`src/rtl/fetch_unit.sv`:
```
`default_nettype none
// ============================================================================
// Module   : fetch_unit
// Brief    : Instruction fetch front end: PC sequencing, in-order memory
//            request/response tracking, instruction FIFO, redirect flush.
// Revision : 1.0 - initial release
// ============================================================================
module fetch_unit #(
    parameter int              XLEN     = 32,
    parameter logic [XLEN-1:0] RESET_PC = '0,
    parameter int              DEPTH    = 2
) (
    input  logic            clk,
    input  logic            reset,
    output logic            imem_req_valid,
    input  logic            imem_req_ready,
    output logic [XLEN-1:0] imem_req_addr,
    input  logic            imem_rsp_valid,
    input  logic [XLEN-1:0] imem_rsp_data,
    input  logic            redirect,
    input  logic [XLEN-1:0] redirect_target,
    output logic            inst_valid,
    input  logic            inst_ready,
    output logic [XLEN-1:0] inst,
    output logic [XLEN-1:0] inst_pc,
    output logic [6:0]      op,
    output logic [2:0]      f3,
    output logic [6:0]      f7
);

    localparam int                 c_CNT_W   = $clog2(DEPTH + 1);
    localparam int                 c_PTR_W   = (DEPTH > 1) ? $clog2(DEPTH) : 1;
    localparam logic [c_CNT_W:0]   c_DEPTH_V = (c_CNT_W + 1)'(DEPTH);
    localparam logic [XLEN-1:0]    c_STEP    = XLEN'(4);

    typedef enum logic [1:0] {
        S_BOOT  = 2'd0,
        S_RUN   = 2'd1,
        S_FLUSH = 2'd2
    } state_t;

    state_t              r_state_q, w_state_d;
    logic [XLEN-1:0]     r_fetch_pc_q, w_fetch_pc_d;
    logic [XLEN-1:0]     r_rsp_pc_q, w_rsp_pc_d;
    logic [c_CNT_W-1:0]  r_out_q, w_out_d;
    logic [c_CNT_W-1:0]  r_discard_q, w_discard_d;
    logic [c_CNT_W-1:0]  r_cnt_q, w_cnt_d;
    logic [c_PTR_W-1:0]  r_wr_ptr_q, w_wr_ptr_d;
    logic [c_PTR_W-1:0]  r_rd_ptr_q, w_rd_ptr_d;
    logic [XLEN-1:0]     r_fifo_data_q [DEPTH];
    logic [XLEN-1:0]     r_fifo_pc_q   [DEPTH];

    logic                w_accept;
    logic                w_rsp_run;
    logic                w_rsp_flush;
    logic                w_push;
    logic                w_pop;
    logic [c_CNT_W:0]    w_inflight;
    logic [c_CNT_W-1:0]  w_out_after;
    logic [c_CNT_W-1:0]  w_disc_after;
    logic [c_CNT_W-1:0]  w_pending;
    logic [XLEN-1:0]     w_target;
    logic [XLEN-1:0]     w_head_data;
    logic [XLEN-1:0]     w_head_pc;
    logic                w_unused_tgt_bits;

    function automatic logic [c_PTR_W-1:0] f_next_ptr(input logic [c_PTR_W-1:0] ptr);
        if (DEPTH == 1) begin
            return '0;
        end
        return ptr + c_PTR_W'(1);
    endfunction

    assign w_target          = {redirect_target[XLEN-1:2], 2'b00};
    assign w_unused_tgt_bits = &{1'b0, redirect_target[1:0]};

    // Credit check covers both in-flight and buffered words so the FIFO can never overflow.
    assign w_inflight     = {1'b0, r_out_q} + {1'b0, r_cnt_q};
    assign imem_req_valid = (r_state_q == S_RUN) && (w_inflight < c_DEPTH_V);
    assign imem_req_addr  = r_fetch_pc_q;
    assign w_accept       = imem_req_valid && imem_req_ready;

    assign w_rsp_run   = imem_rsp_valid && (r_state_q == S_RUN) && (r_out_q != '0);
    assign w_rsp_flush = imem_rsp_valid && (r_state_q == S_FLUSH) && (r_discard_q != '0);
    assign w_push      = w_rsp_run && !redirect;

    assign inst_valid  = (r_cnt_q != '0);
    assign w_pop       = inst_valid && inst_ready;

    assign w_out_after  = r_out_q + c_CNT_W'(w_accept) - c_CNT_W'(w_rsp_run);
    assign w_disc_after = r_discard_q - c_CNT_W'(w_rsp_flush);
    assign w_pending    = w_out_after + w_disc_after;

    always_comb begin
        w_state_d    = r_state_q;
        w_fetch_pc_d = r_fetch_pc_q;
        w_rsp_pc_d   = r_rsp_pc_q;
        w_out_d      = r_out_q;
        w_discard_d  = r_discard_q;
        w_cnt_d      = r_cnt_q + c_CNT_W'(w_push) - c_CNT_W'(w_pop);
        w_wr_ptr_d   = r_wr_ptr_q;
        w_rd_ptr_d   = r_rd_ptr_q;

        case (r_state_q)
            S_BOOT: begin
                w_state_d = S_RUN;
            end
            S_RUN: begin
                w_out_d = w_out_after;
            end
            S_FLUSH: begin
                w_discard_d = w_disc_after;
                if (w_disc_after == '0) begin
                    w_state_d = S_RUN;
                end
            end
            default: begin
                w_state_d = S_BOOT;
            end
        endcase

        if (w_accept) begin
            w_fetch_pc_d = r_fetch_pc_q + c_STEP;
        end
        if (w_push) begin
            w_rsp_pc_d = r_rsp_pc_q + c_STEP;
            w_wr_ptr_d = f_next_ptr(r_wr_ptr_q);
        end
        if (w_pop) begin
            w_rd_ptr_d = f_next_ptr(r_rd_ptr_q);
        end

        // Everything still owed by memory becomes discard debt; buffered words are dropped.
        if (redirect) begin
            w_fetch_pc_d = w_target;
            w_rsp_pc_d   = w_target;
            w_cnt_d      = '0;
            w_wr_ptr_d   = '0;
            w_rd_ptr_d   = '0;
            w_out_d      = '0;
            w_discard_d  = w_pending;
            w_state_d    = (w_pending != '0) ? S_FLUSH : S_RUN;
        end
    end

    always_ff @(posedge clk) begin
        if (reset) begin
            r_state_q    <= S_BOOT;
            r_fetch_pc_q <= RESET_PC;
            r_rsp_pc_q   <= RESET_PC;
            r_out_q      <= '0;
            r_discard_q  <= '0;
            r_cnt_q      <= '0;
            r_wr_ptr_q   <= '0;
            r_rd_ptr_q   <= '0;
        end else begin
            r_state_q    <= w_state_d;
            r_fetch_pc_q <= w_fetch_pc_d;
            r_rsp_pc_q   <= w_rsp_pc_d;
            r_out_q      <= w_out_d;
            r_discard_q  <= w_discard_d;
            r_cnt_q      <= w_cnt_d;
            r_wr_ptr_q   <= w_wr_ptr_d;
            r_rd_ptr_q   <= w_rd_ptr_d;
        end
    end

    // Storage needs no reset: its contents are only observed while the count is non-zero.
    always_ff @(posedge clk) begin
        if (w_push && !reset) begin
            r_fifo_data_q[r_wr_ptr_q] <= imem_rsp_data;
            r_fifo_pc_q[r_wr_ptr_q]   <= r_rsp_pc_q;
        end
    end

    assign w_head_data = r_fifo_data_q[r_rd_ptr_q];
    assign w_head_pc   = r_fifo_pc_q[r_rd_ptr_q];

    assign inst    = inst_valid ? w_head_data : '0;
    assign inst_pc = inst_valid ? w_head_pc   : '0;
    assign op      = inst[6:0];
    assign f3      = inst[14:12];
    assign f7      = inst[31:25];

endmodule
`default_nettype wire
```
`config.mk`:
```
export PLATFORM = asap7
export DESIGN_NAME = fetch_unit
export DESIGN_NICKNAME = d
export VERILOG_FILES = /design/src/rtl/fetch_unit.sv
export SDC_FILE = /design/constraint.sdc
export NUM_CORES = 1
export LEC_CHECK = 0
export BUFFER_PORTS_ARGS = -buffer_cell BUFx3_ASAP7_75t_R
export CAP_MARGIN = 10
export CORE_ASPECT_RATIO = 1.25
export CORE_MARGIN = 1
export CORE_UTILIZATION = 35
export CORNER = BC
export CTS_CLUSTER_DIAMETER = 8
export DETAILED_ROUTE_END_ITERATION = 16
export PLACE_DENSITY = 0.56
export SLEW_MARGIN = 20
export SYNTH_ARGS = -nofsm -noshare
export SYNTH_HDL_FRONTEND = slang
export SYNTH_SLANG_ARGS = --single-unit
```
`constraint.sdc`:
```
# times in ps, capacitances in fF
create_clock -name clk -period 730 [get_ports clk]
set_input_delay 73 -clock clk [delete_from_list [all_inputs] [get_ports clk]]
set_output_delay 73 -clock clk [all_outputs]
set_load 0.5 [all_outputs]
```
# --- Word-level counts from Yosys, hierarchy flattened ---
# Memory sizes are Yosys's and may differ from the RTL's. A register that Yosys moved wholly into a read port is not among the register bits.
# Cells that the tools add are included.
classes:
  n_addsub: 11
  order_cmp: 1
  eq_ne: 4
  muxes: 18
  reduce_logical: 22
op_table:
  columns: ["cell", "n"]
  rows:
  - ["32-bit 2-to-1 mux", 6]
  - ["32-bit by 3-bit adder with 32-bit output, second input constant", 2]
  - ["2-bit nonzero test", 7]
  - ["2-bit 2-to-1 mux", 5]
  - ["1-bit logical AND", 9]
  - ["1-bit 2-to-1 mux", 6]
  - ["2-bit case mux with 3 select lines", 1]
  - ["2-bit by 1-bit subtractor with 2-bit output", 3]
  - ["2-bit by 1-bit adder with 2-bit output", 2]
  - ["2-bit zero test", 2]
  - ["2-bit by 2-bit adder with 3-bit output", 1]
  - ["3-bit by 2-bit < comparator with 1-bit output, second input constant", 1]
  - ["3-bit by 2-bit != test with 1-bit output, second input constant", 1]
  - ["1-bit adder, second input constant", 2]
  - ["2-bit adder", 1]
  - ["2-bit by 1-bit == test with 1-bit output, second input constant", 1]
  - ["2-bit == test, second input constant", 1]
  - ["1-bit zero test", 2]
  - ["2-bit != test, second input constant", 1]
  - ["2-bit AND reduction", 1]
  - ["2-bit OR reduction", 1]
totals:
  ff_bits: 74
  ramBits: 128
  in_bits: 70
  out_inout_bits: 115
  word_cells: 68
  memories: 2
memory_table:
  columns: ["name", "words", "width", "read_ports", "rd_clocked_by_memory_dff", "wr", "line", "rtl"]
  rows:
  - ["r_fifo_data_q", 2, 32, 1, 1, 1, "50", "logic [XLEN-1:0] r_fifo_data_q [DEPTH];"]
  - ["r_fifo_pc_q", 2, 32, 1, 1, 1, "51", "logic [XLEN-1:0] r_fifo_pc_q [DEPTH];"]

# --- Depth between registers and ports, before layout ---
# Gate-level depths: netlist of the first run.
logic_depth:
  depth_word: 10
  ltp_mapped: 9

# --- Worst setup path before layout of the first run ---
# OpenSTA, ideal clock, no wires.
synth_timing:
  path_kind: "input to register"
  start: "input imem_rsp_valid"
  end: "register r_rsp_pc_q[24]"
  setup_ps: 15.0
  arrival_time_ps: 247.6
  required_ps: 715.0
  path_slack_ps: 467.3
  path_stages: 8
  path_buffers: 3
  cell_sequence: "BUFx2 -> INVx1 -> OR4x1 -> BUFx3 -> BUFx2 -> OR3x1 -> AO22x1 -> AOI21x1"
synth_between:
  elab_chain_cells: 4
synth_lines:
  columns: ["item", "line", "rtl"]
  rows:
  - ["start, declared", "18", "input logic imem_rsp_valid,"]
  - ["1-bit logical AND (2 in series)", "83", "assign w_rsp_run = imem_rsp_valid && (r_state_q == S_RUN) && (r_out_q != '0);"]
  - ["1-bit logical AND", "85", "assign w_push = w_rsp_run && !redirect;"]
  - ["2-bit nonzero test (no source line)", null, null]
  - ["end signal, assigned", "159", "r_rsp_pc_q <= w_rsp_pc_d;"]
  - ["end, declared", "44", "logic [XLEN-1:0] r_rsp_pc_q, w_rsp_pc_d;"]
# Every way passes these cells.
# A chain may end at the register's enable or synchronous reset.

==> reports/metrics.cfg, run 1 <==
[global_routing]
grt-ovfl-total = 0
grt_usage = 0.0755
grt_pass1_wl_microns = 4880
grt_max_degree = 67
grt_pass1_vias = 9330

[drt]
wl_m4_microns = 278
num_vias = 10200
wl_per_cell_microns = 2.17
dr.pass1.iters = 4
routed_wirelength_microns = 3150
wl_m2_microns = 1370
drc = 0
m3_length_microns = 1440
antenna_left = 0
drtIter0Drc = 182
viasPerCell = 7.03

[worst_setup_path]
path_max_fanout = 63
r2r_slack_ps = 349
cp.arrival_ps = 310
crit_required_ps = 657
critical_path_class = register to output port
rr_startpoint = r_state_q[0]$_SDFFE_PP0P_
rr_endpoint = r_fifo_data_q[1][25]$_DFFE_PP_
crit_path_end_kind = output port
r2r_cells = 6
start_kind = register

[floorplan]
start_util = 0.354
core_area_sq_um = 415
rows = 84
die_y_microns = 24.9
dieArea_sq_um = 507
ioPinCount = 185
die_x_microns = 20.3

[min_path]
hp-start = imem_rsp_data[1]
hold_end = r_fifo_data_q[0][1]$_DFFE_PP_
hold_path.class = primary input to register
worstHoldPathCells = 2

[clock_tree]
post_cts_resized = 0
cts_buffers = 17
clock-sinks = 195
path_clk_slew_ps = 12
tritoncts = built
cts_setup_buffers = 0
root_buffer = BUFx8
clock_path_buffers = 2
worstSkewPairLatency_ps = 61
htreeDepth = 4
holdBufCountCts = 0

[synthesis]
synth-seq-cells = 195
netlist.area_leader.share = 0.387
synth.cell_area_sq_um = 147
synth_top_area_cell = DFFHQNx1
async_flop_share = 0
synth-seq-area-share = 0.387
synth_cell_types = 40
yosys_warnings = 1
synth_top_flop_cell = DFFHQNx1
synth_cells = 1172
yosys-top-cells-area = DFFHQNx1 39%, NAND2x1 8.2%, OA211x2 5.6%
post_synth.cell_area_avg_sq_um = 0.125

[job]
cap_violations = 0

[finish]
synthToLayoutAreaGrowth_pct = 14.5
antennaDiodeCount = 0
final_cell_area_sq_um = 168
fin_nets = 1342
n_fill_cell = 2076
drive_gt1_frac = 0.398

[timing]
fin_skew_ps = 5.12
worst_slew_pin_slew_ps = 209
relSlewSlack = 0.346
fmax_mhz = 2610
rsz0062_at_grt = no
fin_setup_tns_ps = 0
finalCritPeriodShare = 0.524
setup_viol = 0
slew_viol_final = 0
fin_crit_ps = 383
hold_viol = 0

[placed_design]
place_congestion = 0.535
io_buffers = 178
hpwl_microns = 2170
placed_area_sq_um = 160

[status]
status = finished clean

[pwr]
power_density_mw_per_mm2 = 7330
ir_drop_mv = 2.48
total_leakage_power_nw = 120

[flip-flops by register name (all words and copies together), names as in the netlist, named ones only]
name,cells
r_cnt_q,2
r_state_q,2
imem_req_addr,30
r_wr_ptr_q,1
r_fifo_data_q,64
r_fifo_pc_q,60
r_rsp_pc_q,30
r_out_q,2
r_discard_q,2
r_rd_ptr_q,1
[cell families (layout without fill, tap and decap cells)]
kind of cell	Yosys count	count (layout)	share of synthesized area
xor+xnor	36	36	0.0394
buf+inv	219	329	0.0875
flops	195	195	0.387
simple gates	401	401	0.249
other cells	1	4	0.000297
compound gates	320	320	0.237
[Yosys cell counts, drive strengths merged (8+ instances only)]
cell	count
AND2	77
AND3	15
AND4	8
AO21	77
AO32	11
AOI21	37
BUF	108
DFFHQN	195
INV	111
NAND2	138
NOR2	65
OA21	80
OA211	71
OAI21	25
OR2	11
OR3	42
OR4	29
OR5	11
XNOR2	30
[layout by cell type (no fill, tap or decap), drive strengths merged, types with 3 or more instances in the layout]
master / n
BUF: 214
DFFHQN: 195
NAND2: 138
INV: 115
OA21: 80
AND2: 77
AO21: 77
OA211: 71
NOR2: 65
OR3: 42
AOI21: 37
XNOR2: 30
OR4: 29
OAI21: 25
AND3: 15
AO32: 11
OR5: 11
OR2: 11
AND4: 8
XOR2: 6
AO221: 4
TIELO: 4
NOR3: 3
AO31: 3
AO22: 3
OAI22: 3
[worst max path at each step]
stage / from / endpoint / slack [ps] / cells after the start
3_3_place_gp: reset / r_fifo_pc_q[0][12]$_DFFE_PP_ / 305 / 6
4_1_cts: r_state_q[0]$_SDFFE_PP0P_ / r_fifo_pc_q[0][13]$_DFFE_PP_ / 345 / 6
3_5_place_dp: reset / r_fifo_pc_q[0][6]$_DFFE_PP_ / 311 / 6
2_1_floorplan: imem_rsp_valid / r_rsp_pc_q[24]$_SDFFE_PP0P_ / 467 / 8
5_1_grt: r_state_q[0]$_SDFFE_PP0P_ / r_fifo_data_q[1][25]$_DFFE_PP_ / 333 / 6
6_report: register / inst[28] / 347 / 3
[final cells by class]
type | instances | area, sq um | share of cell area
Multi-Input combinational cell | 757 | 77.3 | 0.459
Tap cell | 168 | 4.90 | 0.0291
Clock inverter | 4 | 0.350 | 0.00208
Sequential cell | 195 | 56.9 | 0.338
Timing Repair Buffer | 186 | 16.8 | 0.0998
Tie cell | 4 | 0.175 | 0.00104
Clock buffer | 28 | 7.06 | 0.0419
Inverter | 111 | 4.87 | 0.0289
[critical path, cell delays in order, from the launching register on]
cell and delay, ps:
DFFHQNx3 88, BUFx6f 43, OA211x2 50, BUFx3 14
[power by group]
part | switching [mW] | total, mW | internal [mW]
sequential | 0.0663 | 0.590 | 0.524
clock | 0.169 | 0.440 | 0.272
combinational | 0.0810 | 0.204 | 0.123
[per-layer routing]
layer	vias to the layer above	track usage	share of wire
M1	4111	-	-
M2	5589	0.180	0.43
M3	449	0.143	0.46
M4	70	0.0279	0.088
M5	0	0.0193	0.022
M6	0	0	0
M7	-	0	0
[per-stage QoR]
| stage | util | total power, mW | cells | setup slack [ps] | hold slack (ps) |
|---|---|---|---|---|---|
| floorplan | - | 0.772 | 1175 | 467 | 36.5 |
| detailed placement | 0.386 | 0.806 | 1419 | 311 | 37.6 |
| CTS | 0.404 | 1.24 | 1451 | 345 | 20.9 |
| global placement | 0.386 | 0.804 | 1419 | 305 | 37.4 |
| global route | 0.405 | 1.27 | 1453 | 333 | 21.5 |
| finish | 0.405 | 1.23 | 1453 | 347 | 24.4 |
(Power assumes the default switching activity.)
==> run 2: changes to the inputs <==
Clock period 730 ps to 390 ps, I/O delays scaled along.
==> reports/metrics.cfg, run 2 (synthesized netlist as in run 1, its figures left out) <==
[worst_setup_path]
r2r_cells = 7
cp_top_family = flip-flops
start_kind = register
critical_path_class = register to output port
crit_cells = 3
cp-endpoint = f3[1]
r2r_slack_ps = 86
rr_endpoint = r_fifo_data_q[0][29]$_DFFE_PP_
crit_required_ps = 351
critical_path_buf_inv_count = 2
crit_chain = BUFx6f -> OA211x2 -> BUFx3
rr_startpoint = r_state_q[0]$_SDFFE_PP0P_
crit_path_end_kind = output port
slowest_stage = DFFHQNx3
path_max_fanout = 52
max_stage_delay_ps = 84
cp.arrival_ps = 276

[drt]
wl_per_cell_microns = 2.11
drtIter0Drc = 164
num_vias = 10300
routed_wirelength_microns = 3210
wl_m4_microns = 267
drc = 0
antenna_left = 0
m3_length_microns = 1480
routed.top_layer = M5
viasPerCell = 6.78
dr.pass1.iters = 4
wl_m2_microns = 1390

[floorplan]
start_util = 0.354
rows = 84
die_y_microns = 24.9
ioPinCount = 185
dieArea_sq_um = 507
die_x_microns = 20.3
core_area_sq_um = 415

[clock_tree]
cts_setup_buffers = 0
post_cts_resized = 0
clock-sinks = 195
worstSkewPairLatency_ps = 62
root_buffer = BUFx8
clock_path_buffers = 2
tritoncts = built
path_clk_slew_ps = 12
htreeDepth = 4
cts_buffers = 17

[global_routing]
grt-ovfl-total = 0
grt_pass1_vias = 9666
grt_pass1_wl_microns = 5020
grt_max_degree = 63
grt_usage = 0.0778

[timing]
fin_skew_ps = 5.02
relSlewSlack = 0.535
fin_crit_ps = 315
fmax_mhz = 3170
finalCritPeriodShare = 0.808
setup_viol = 0
slew_viol_final = 0
worst_slew_pin_slew_ps = 149
fin_setup_tns_ps = 0
hold_viol = 0
rsz0062_at_grt = no

[finish]
reg_top3 = r_fifo_data_q: 64 flops, r_fifo_pc_q: 60 flops
n_fill_cell = 2086
most-common-layout-cells = 194 x DFFHQNx1, 188 x BUFx3, 138 x NAND2x1
antennaDiodeCount = 0
regMostFlops = r_fifo_data_q
fin_nets = 1409
layout_commonest_cell = DFFHQNx1
drive_gt1_frac = 0.428
largest_register_ffs = 64
synthToLayoutAreaGrowth_pct = 18.2

[placed_design]
io_buffers = 178
place_congestion = 0.541
hpwl_microns = 2260

[pwr]
pwr-share-seq = 0.464
switching_share = 0.255
power_density_mw_per_mm2 = 13700
ir_drop_mv = 5.10
combPwrFrac = 0.166
finalPower_mw = 2.38
p_int_mw = 1.77
power_switching_mw = 0.608
total_leakage_power_nw = 124
clkPwrFrac = 0.371

[min_path]
hold_path.class = primary input to register

[job]
cap_violations = 0

[status]
status = finished clean

## run 2: cell count changes in the layout (fill, tap and decap cells not counted)
cell	previous run	this run
BUFx24	1	2
BUFx2	2	59
INVx6	0	2
BUFx4f	6	2
BUFx6f	1	7
BUFx3	183	188
BUFx16f	18	16
BUFx12	2	4
## run 2: worst min-delay path: stages
cell and delay, ps:
BUFx2 11, BUFx3 12, AO21x1 14
## run 2: power groups by stage
stage | clock network, mW | registers (mW) | logic (mW)
6_report | 0.883 | 1.10 | 0.395
5_1_grt | 0.920 | 1.11 | 0.417
4_1_cts | 0.898 | 1.11 | 0.396
3_5_place_dp | 0 | 1.13 | 0.382
3_3_place_gp | 0 | 1.13 | 0.379
2_1_floorplan | 0 | 1.11 | 0.335
## run 2: per-stage QoR
stage | hold slack (ps) | instance area [sq um] | setup slack (ps) | instances | utilization
2_1_floorplan | 36.5 | 147 | 150 | 1175 | -
3_3_place_gp | 37.4 | 162 | 91.5 | 1430 | 0.389
3_5_place_dp | 37.6 | 162 | 93.1 | 1430 | 0.389
4_1_cts | 0.0748 | 174 | 75.2 | 1516 | 0.418
5_1_grt | 0.192 | 174 | 64.1 | 1520 | 0.419
6_report | 3.16 | 174 | 74.9 | 1520 | 0.419
## run 2: metal layers
metal	up-vias	GRT usage
M6	0	0
M4	70	0.0302
M2	5554	0.179
M3	442	0.152
M1	4244	-
M5	0	0.0189
M7	-	0
## run 2: worst min path at each step
stage                                             from                             to  slack, ps  depth (start not counted)
final                                 imem_rsp_data[8]  r_fifo_data_q[0][8]$_DFFE_PP_          3                          3
after global routing                  imem_rsp_data[8]  r_fifo_data_q[0][8]$_DFFE_PP_        0.2                          3
after CTS                             imem_rsp_data[8]  r_fifo_data_q[0][8]$_DFFE_PP_       0.07                          3
after global placement    r_fifo_pc_q[0][13]$_DFFE_PP_   r_fifo_pc_q[0][13]$_DFFE_PP_         37                          1
after detailed placement   r_fifo_pc_q[0][4]$_DFFE_PP_    r_fifo_pc_q[0][4]$_DFFE_PP_         38                          1
after floorplan            r_fifo_pc_q[0][3]$_DFFE_PP_    r_fifo_pc_q[0][3]$_DFFE_PP_         37                          1
## run 2: repair_timing
action / 4_1_cts / 5_1_grt
endpoints found under the setup margin: 0 / 0
hold buffers: 54 / 4
endpoints found under the hold margin: 64 / 4
## run 2: layout make-up
cell class / instances / area [sq um] / area share
clock inverter: 6 / 0.583 / 0.00335
timing repair buffer: 253 / 21.7 / 0.125
sequential: 195 / 56.9 / 0.327
tap: 168 / 4.90 / 0.0282
inverter: 111 / 4.87 / 0.0280
tie: 4 / 0.175 / 0.00101
multi-input combinational: 757 / 77.3 / 0.445
clock buffer: 26 / 7.42 / 0.0427
==> run 3: changes to the inputs <==
Settings changed: PLACE_DENSITY 0.56 to 0.58.
Clock period 390 ps to 270 ps, I/O delays scaled along.
==> reports/metrics.cfg, run 3 (synthesized netlist as in run 1, its figures left out) <==
[pwr]
clkPwrFrac = 0.354
switching_share = 0.270
combPwrFrac = 0.187
pwr-share-seq = 0.459
p_int_mw = 2.52
power_switching_mw = 0.932
finalPower_mw = 3.45
total_leakage_power_nw = 131
ir_drop_mv = 6.92
power_density_mw_per_mm2 = 19000

[finish]
n_fill_cell = 2075
synthToLayoutAreaGrowth_pct = 23.4
final_cell_area_sq_um = 181
largest_register_ffs = 64
regMostFlops = r_fifo_data_q
antennaDiodeCount = 0
fin_util = 0.437
layout_commonest_cell = BUFx3
drive_gt1_frac = 0.467
most-common-layout-cells = 222 x BUFx3, 193 x DFFHQNx1, 138 x NAND2x1
reg_top3 = r_fifo_data_q: 64 flops, r_fifo_pc_q: 60 flops
fin_nets = 1507

[floorplan]
dieArea_sq_um = 507
ioPinCount = 185
core_area_sq_um = 415
die_y_microns = 24.9
start_util = 0.354
rows = 84
die_x_microns = 20.3

[clock_tree]
cts_buffers = 17
worstSkewPairLatency_ps = 61
clock_path_buffers = 2
tritoncts = built
htreeDepth = 4
root_buffer = BUFx8
path_clk_slew_ps = 12
clock-sinks = 195

[worst_setup_path]
start_kind = register
critical_path_class = register to output port
cp.arrival_ps = 231
crit_required_ps = 243
crit_path_end_kind = output port
path_max_fanout = 65

[timing]
setup_ws_ps = 12.2
hold_viol = 0
fin_skew_ps = 5.91
finalCritPeriodShare = 0.955
rsz0062_at_grt = no
fin_setup_tns_ps = 0
fin_crit_ps = 258
fmax_mhz = 3880
setup_viol = 0
relSlewSlack = 0.675
worst_slew_pin_slew_ps = 104
slew_viol_final = 0

[placed_design]
hpwl_microns = 2310
place_congestion = 0.549
place_ws_ps = 26.0
io_buffers = 178
placed_area_sq_um = 164

[global_routing]
grt_max_degree = 66
grt_pass1_wl_microns = 5090
grt_usage = 0.0783
grt_pass1_vias = 10000
grt-ovfl-total = 0

[drt]
drtIter0Drc = 192
antenna_left = 0
wl_per_cell_microns = 2.01
dr.pass1.iters = 4
routed_wirelength_microns = 3260
num_vias = 10800
drc = 0
viasPerCell = 6.65

[job]
cap_violations = 0

[min_path]
hold_path.class = primary input to register

[status]
status = finished clean

[run 3: path summary, 6_finish.rpt]
| check | startpoint | end | slack [ps] | depth (start not counted) |
|---|---|---|---|---|
| min | redirect_target[21] | r_rsp_pc_q[21]$_SDFFE_PP0P_ | 3 | 4 |
| max | r_cnt_q[1]$_SDFF_PP0_ | inst[30] | 12 | 4 |
| min reg2reg | r_fifo_pc_q[0][14]$_DFFE_PP_ | r_fifo_pc_q[0][14]$_DFFE_PP_ | 37 | 1 |
| max reg2reg | imem_req_addr[4]$_SDFFE_PP0P_ | imem_req_addr[19]$_SDFFE_PP0P_ | 14 | 7 |
[run 3: layer usage]
metal | wire, microns | GRT usage | share of wire | up-vias
M2 | 1380 | 0.183 | 0.42 | 5811
M4 | 264 | 0.0251 | 0.081 | 69
M5 | 67 | 0.0196 | 0.021 | 0
M3 | 1540 | 0.155 | 0.47 | 434
M6 | 0 | 0 | 0 | 0
M1 | - | - | - | 4441
M7 | 0 | 0 | 0 | -
[run 3: power groups by stage]
stage	sequential (mW)	clock (mW)	combinational, mW
after floorplan	1.60	0	0.484
after global routing	1.59	1.27	0.677
after detailed placement	1.62	0	0.581
final	1.58	1.22	0.643
after global placement	1.62	0	0.575
after CTS	1.59	1.24	0.644
[run 3: through the flow]
stage / hold slack, ps / cells
floorplan: 30.0 / 1175
global placement: 37.3 / 1461
detailed placement: 37.6 / 1461
CTS: 0.168 / 1615
global route: 0.168 / 1618
finish: 3.05 / 1618
[run 3: critical path, stage by stage, from the launching register on]
cell	delay, ps
DFFHQNx1	51
NAND2x1	12
BUFx6f	22
OA211x2	50
BUFx3	14
[run 3: what timing repair did]
| action | CTS | global route |
|---|---|---|
| hold buffers | 122 | 0 |
| gates resized for setup | 0 | 1 |
| hold endpoints to repair | 128 | 0 |
| endpoints found under the setup margin | 0 | 41 |
| setup buffers | 0 | 3 |
[run 3: cell type report]
type,count,area [sq um],area share
multi-input combinational,757,77.3,0.426
sequential,195,56.9,0.314
timing repair buffer,351,29.3,0.162
clock buffer,20,6.30,0.0347
tap,168,4.90,0.0270
inverter,111,4.87,0.0268
clock inverter,12,1.71,0.00940
tie,4,0.175,0.000964
